$ cat src/rtl/k68_sasc_arb.sv
// Round-robin two-port arbiter in front of the SASC UART register port.
// It also polls STATUS in hardware before accessing the DATA register.
// Latency: unguarded write acks in cycle 2 and unguarded read in cycle 3. Each STATUS poll adds 2 cycles.
// Backpressure: a requester holds req until its ack. A port that loses arbitration waits with no side effects.

`ifndef k68_UART_ADR_DATA
`define k68_UART_ADR_DATA 16'h0000
`endif
`ifndef k68_UART_ADR_STATUS
`define k68_UART_ADR_STATUS 16'h0001
`endif

module k68_sasc_arb #(
    parameter logic [15:0] ADR_DATA   = `k68_UART_ADR_DATA,
    parameter logic [15:0] ADR_STATUS = `k68_UART_ADR_STATUS,
    parameter int unsigned POLL_LIMIT = 255
) (
    input  logic        clk_i,
    input  logic        nrst,
    input  logic        m0_req_i,
    input  logic        m0_we_i,
    input  logic [15:0] m0_add_i,
    input  logic [7:0]  m0_dat_i,
    output logic        m0_ack_o,
    output logic        m0_err_o,
    output logic [7:0]  m0_dat_o,
    input  logic        m1_req_i,
    input  logic        m1_we_i,
    input  logic [15:0] m1_add_i,
    input  logic [7:0]  m1_dat_i,
    output logic        m1_ack_o,
    output logic        m1_err_o,
    output logic [7:0]  m1_dat_o,
    output logic        u_cs_o,
    output logic        u_we_o,
    output logic [15:0] u_add_o,
    output logic [7:0]  u_dat_o,
    input  logic [7:0]  u_dat_i,
    output logic [1:0]  grant_o
);

    localparam logic [7:0] LIMIT = 8'(POLL_LIMIT);

    typedef enum logic [2:0] {
        S_IDLE, S_POLL, S_CHECK, S_ACCESS, S_RDATA, S_DONE
    } state_t;

    state_t      state_q, state_d;
    logic        own_q, own_d;       // 0 = m0, 1 = m1
    logic [1:0]  grant_q, grant_d;
    logic        we_q, we_d;
    logic [15:0] add_q, add_d;
    logic [7:0]  wdat_q, wdat_d;
    logic [7:0]  cnt_q, cnt_d;
    logic        err_q, err_d;
    logic        last_q, last_d;     // last-served port
    logic [7:0]  rd0_q, rd0_d;
    logic [7:0]  rd1_q, rd1_d;

    // Arbitration winner: with both requesting, the port not served last wins.
    logic        sel;
    logic [15:0] sel_add;
    logic        fifo_ok;

    // State and datapath registers; reset aborts any transaction in flight.
    always_ff @(posedge clk_i or negedge nrst) begin
        if (!nrst) begin
            state_q <= S_IDLE;
            own_q   <= 1'b0;
            grant_q <= 2'b00;
            we_q    <= 1'b0;
            add_q   <= 16'h0000;
            wdat_q  <= 8'h00;
            cnt_q   <= 8'h00;
            err_q   <= 1'b0;
            last_q  <= 1'b1;
            rd0_q   <= 8'h00;
            rd1_q   <= 8'h00;
        end else begin
            state_q <= state_d;
            own_q   <= own_d;
            grant_q <= grant_d;
            we_q    <= we_d;
            add_q   <= add_d;
            wdat_q  <= wdat_d;
            cnt_q   <= cnt_d;
            err_q   <= err_d;
            last_q  <= last_d;
            rd0_q   <= rd0_d;
            rd1_q   <= rd1_d;
        end
    end

    // Next-state and datapath updates for the access sequencer.
    always_comb begin
        state_d = state_q;
        own_d   = own_q;
        grant_d = grant_q;
        we_d    = we_q;
        add_d   = add_q;
        wdat_d  = wdat_q;
        cnt_d   = cnt_q;
        err_d   = err_q;
        last_d  = last_q;
        rd0_d   = rd0_q;
        rd1_d   = rd1_q;

        sel     = (m0_req_i && m1_req_i) ? ~last_q : m1_req_i;
        sel_add = sel ? m1_add_i : m0_add_i;
        // A write needs a TX FIFO that is not full (bit1). A read needs an RX FIFO that is not empty (bit0).
        fifo_ok = we_q ? ~u_dat_i[1] : ~u_dat_i[0];

        case (state_q)
            S_IDLE: begin
                if (m0_req_i || m1_req_i) begin
                    own_d   = sel;
                    grant_d = sel ? 2'b10 : 2'b01;
                    we_d    = sel ? m1_we_i : m0_we_i;
                    add_d   = sel_add;
                    wdat_d  = sel ? m1_dat_i : m0_dat_i;
                    err_d   = 1'b0;
                    if (sel_add == ADR_DATA) begin
                        cnt_d   = 8'h00;
                        state_d = S_POLL;
                    end else begin
                        state_d = S_ACCESS;
                    end
                end
            end
            S_POLL: begin
                cnt_d   = cnt_q + 8'h01;
                state_d = S_CHECK;
            end
            S_CHECK: begin
                if (fifo_ok) begin
                    state_d = S_ACCESS;
                end else if (cnt_q == LIMIT) begin
                    err_d   = 1'b1;
                    state_d = S_DONE;
                    if (!we_q) begin
                        if (own_q) rd1_d = 8'h00;
                        else       rd0_d = 8'h00;
                    end
                end else begin
                    state_d = S_POLL;
                end
            end
            S_ACCESS: begin
                state_d = we_q ? S_DONE : S_RDATA;
            end
            S_RDATA: begin
                if (own_q) rd1_d = u_dat_i;
                else       rd0_d = u_dat_i;
                state_d = S_DONE;
            end
            S_DONE: begin
                last_d  = own_q;
                grant_d = 2'b00;
                state_d = S_IDLE;
            end
            default: state_d = S_IDLE;
        endcase
    end

    // UART strobes are decoded from state, so an async reset drops cs at once.
    assign u_cs_o   = (state_q == S_POLL) || (state_q == S_ACCESS);
    assign u_we_o   = (state_q == S_ACCESS) && we_q;
    assign u_add_o  = (state_q == S_POLL)   ? ADR_STATUS :
                      (state_q == S_ACCESS) ? add_q : 16'h0000;
    assign u_dat_o  = ((state_q == S_ACCESS) && we_q) ? wdat_q : 8'h00;

    assign m0_ack_o = (state_q == S_DONE) && !own_q;
    assign m1_ack_o = (state_q == S_DONE) &&  own_q;
    assign m0_err_o = m0_ack_o && err_q;
    assign m1_err_o = m1_ack_o && err_q;
    assign m0_dat_o = rd0_q;
    assign m1_dat_o = rd1_q;
    assign grant_o  = grant_q;

endmodule
$ cat config.mk
export PLATFORM = ihp-sg13g2
export DESIGN_NAME = k68_sasc_arb
export DESIGN_NICKNAME = d
export VERILOG_FILES = /design/src/rtl/k68_sasc_arb.sv
export SDC_FILE = /design/constraint.sdc
export NUM_CORES = 1
export LEC_CHECK = 0
export ABC_AREA = 1
export BUFFER_PORTS_ARGS = -buffer_cell sg13g2_buf_2
export CELL_PAD_IN_SITES_DETAIL_PLACEMENT = 0
export CELL_PAD_IN_SITES_GLOBAL_PLACEMENT = 1
export CORE_UTILIZATION = 30
export DETAILED_ROUTE_END_ITERATION = 8
export PLACE_DENSITY_LB_ADDON = 0.15
export SYNTH_ARGS = -nofsm -noshare
export SYNTH_HDL_FRONTEND = slang
export SYNTH_SLANG_ARGS = --single-unit
$ cat constraint.sdc
create_clock -name clk_i -period 1.6 [get_ports clk_i]
set_input_delay 0 -clock clk_i [delete_from_list [all_inputs] [get_ports clk_i]]
set_output_delay 0 -clock clk_i [all_outputs]
set_load 0.02 [all_outputs]
==> flow_summary.ini <==
[place]
port_buffers = 109
globalplace.congestion = 0.561
place.detailed.hpwl_um = 10500

[status]
violations = max-fanout violations
status = complete, but fails checks

[clock_network]
cts_buffer_depth = 2
htree_levels = 4
cts_tree = built
clockRootBuffer = buf_4
clock-sinks = 57
clk_latency_ns = 0.33
cts_made_buffers = 17
clk_pin_slew_ns = 0.03

[synth]
synthDistinctLibCells = 23
syn_inst = 362
ys_ff_latch = 57
synth_seq_area_share = 0.512
avgSynthCellArea_um2 = 15.1
syn_area_um2 = 5460
yosys_warnings = 1
syn-num-nets = 424

[final_layout]
final_nets = 637
layout_commonest_cell = buf_2
diodes = 0
fillers = 1145
area_growth_pct = 46.5
layout-drive-gt1-share = 0.267
final_cell_mix = 112 x buf_2, 96 x nand2_1, 60 x dlygate4sd3_1

[pwr]
p_leak_nw = 657
switchingPower_w = 0.00173
ir_drop_mv = 8.95
seq_power_share = 0.476
cellPowerDensity_nw_per_um2 = 800
p_int_w = 0.00466
total_power_w = 0.00640
clkPwrFrac = 0.187
combPwrFrac = 0.337
sw_frac_of_total = 0.271

[global_routing]
grt_pass1_vias = 3329
globalRouteTotalUtil = 0.0648
grt_pass1_wl_um = 21100
antenna_found_initial = 0
grt_start_max_net_pins = 17
overflow = 0

[worst_setup_path]
end_kind = flop
crit_path_max_fanout = 8
arrival_ns = 1.69
crit_type = flop to flop
cp.required_ns = 1.81
startpoint_type = flop

[routing]
dr.pass1.iters = 4
vias = 2977
via_per_inst = 5.13
wl_metal4_um = 81
antenna_left = 0
drtIter0Drc = 105
metal3WireLength_um = 6060
drc = 0
wl_per_cell_um = 22.9
drt_wl_total_um = 13300
metal2_length_um = 7150

[timing]
fmax_ghz = 0.675
finalSetupViolCount = 0
timing.final.crit_period_ns = 1.48
fin_tns_setup_ns = 0
relSlewSlack = 0.883
fin_skew_ns = 0.00492
fin_crit_sh = 0.926
drv_fanout = 1
hold_viol_final = 0
drv_slew = 0
worst_pin_slew_ns = 0.294

[floorplanning]
die_h_um = 170
dieArea_um2 = 28900
ios = 110
core_um2 = 17800
row_count = 35
die_x_um = 170
num_tap_cells = 0
initial_core_util = 0.307

[min_path]
hold_class = input port to flop

[flow_run]
cap_violations = 0
routing by layer:
| layer | GRT usage | vias up | share of wire |
|---|---|---|---|
| Metal4 | 0 | 0 | 0.0061 |
| Metal2 | 0.156 | 1299 | 0.54 |
| Metal5 | 0 | - | 0 |
| Metal1 | - | 1653 | - |
| Metal3 | 0.108 | 25 | 0.46 |
path summary, 6_finish.rpt:
check | start | endpoint | slack (ns) | depth (start not counted)
max in group asynchronous | nrst | cnt_q[3] | 0.81 | 4
worst min-delay path | m1_add_i[7] | add_q[7] | 0.02 | 4
worst max-delay path | last_q | wdat_q[2] | 0.12 | 8
min in group asynchronous | nrst | wdat_q[3] | 0.25 | 2
worst max register to register | last_q | wdat_q[2] | 0.12 | 8
worst min register to register | m0_dat_o[3] | m0_dat_o[3] | 0.28 | 2
final cells by class:
type	count	area, µm²	share of cell area
multi-input cells	257	2320	0.290
repair buffers	207	2260	0.282
clock buffers	17	392	0.0490
clock inverters	7	38.1	0.00477
inverters	35	198	0.0247
flip-flops and latches	57	2790	0.349
per-stage QoR:
stage | instances | cell area, µm² | hold slack, ns | setup slack, ns | utilization
after global routing | 580 | 7990 | 0.0342 | -0.00582 | 0.450
after floorplan | 362 | 5460 | 0.0970 | 0.390 | -
after detailed placement | 493 | 6540 | 0.179 | 0.199 | 0.368
final | 580 | 7990 | 0.0224 | 0.119 | 0.450
after CTS | 577 | 7950 | 0.00886 | 0.0361 | 0.447
after global placement | 493 | 6540 | 0.176 | 0.224 | 0.368
cells in the mapped netlist:
cell      number  area share
buf_4          2      0.0053
nor2_1        25       0.033
inv_1         33       0.033
a22oi_1        9       0.018
a21oi_2        1      0.0027
buf_1          6      0.0080
nand3_1       40       0.066
nor2_2         4      0.0080
o21ai_1        7       0.012
a21oi_1       17       0.028
nand2_1       96        0.13
dfrbpq_1      57        0.51
inv_4          1      0.0020
nor3_2         1      0.0030
nand2b_2       1      0.0027
nand2b_1       5      0.0083
nor2b_1       15       0.025
buf_8          3       0.013
mux2_1        14       0.047
inv_2          1      0.0013
nand2_2       14       0.028
buf_2          2      0.0033
nor3_1         8       0.013
registers in the layout, indices dropped and copies added, names as in the netlist:
signal and count:
add_q 16, cnt_q 8, err_q 1, grant_o 2
last_q 1, m0_dat_o 8, m1_dat_o 8, own_q 1
state_q 3, wdat_q 8, we_q 1
cell families after synthesis:
| family | Yosys count | synth area share |
|---|---|---|
| AND/OR/NAND/NOR | 209 | 0.316 |
| multiplexers | 14 | 0.0465 |
| AO/OA/AOI/OAI | 34 | 0.0604 |
| buffers and inverters | 48 | 0.0658 |
| flip-flops | 57 | 0.512 |
worst max-delay path, stage by stage, from the launching register on:
cell,delay (ns)
dfrbpq_1,0.19
inv_4,0.04
a21oi_2,0.10
buf_1,0.19
buf_1,0.11
buf_1,0.17
nand2_1,0.08
a22oi_1,0.09
dlygate4sd3_1,0.38
power by group through the flow:
stage	sequential [W]	combinational, W	clock [W]
2_1_floorplan	0.00312	0.00111	0
3_3_place_gp	0.00307	0.00186	0
3_5_place_dp	0.00307	0.00187	0
4_1_cts	0.00305	0.00216	0.00123
5_1_grt	0.00311	0.00241	0.00129
6_report	0.00305	0.00216	0.00119
repair_timing:
item | in CTS | in global routing
setup buffers | 0 | 3
endpoints found under the hold margin | 47 | 0
resized for setup | 0 | 3
hold buffers | 60 | 0
endpoints found under the setup margin | 0 | 15
Power figures use the tool's default switching activity.
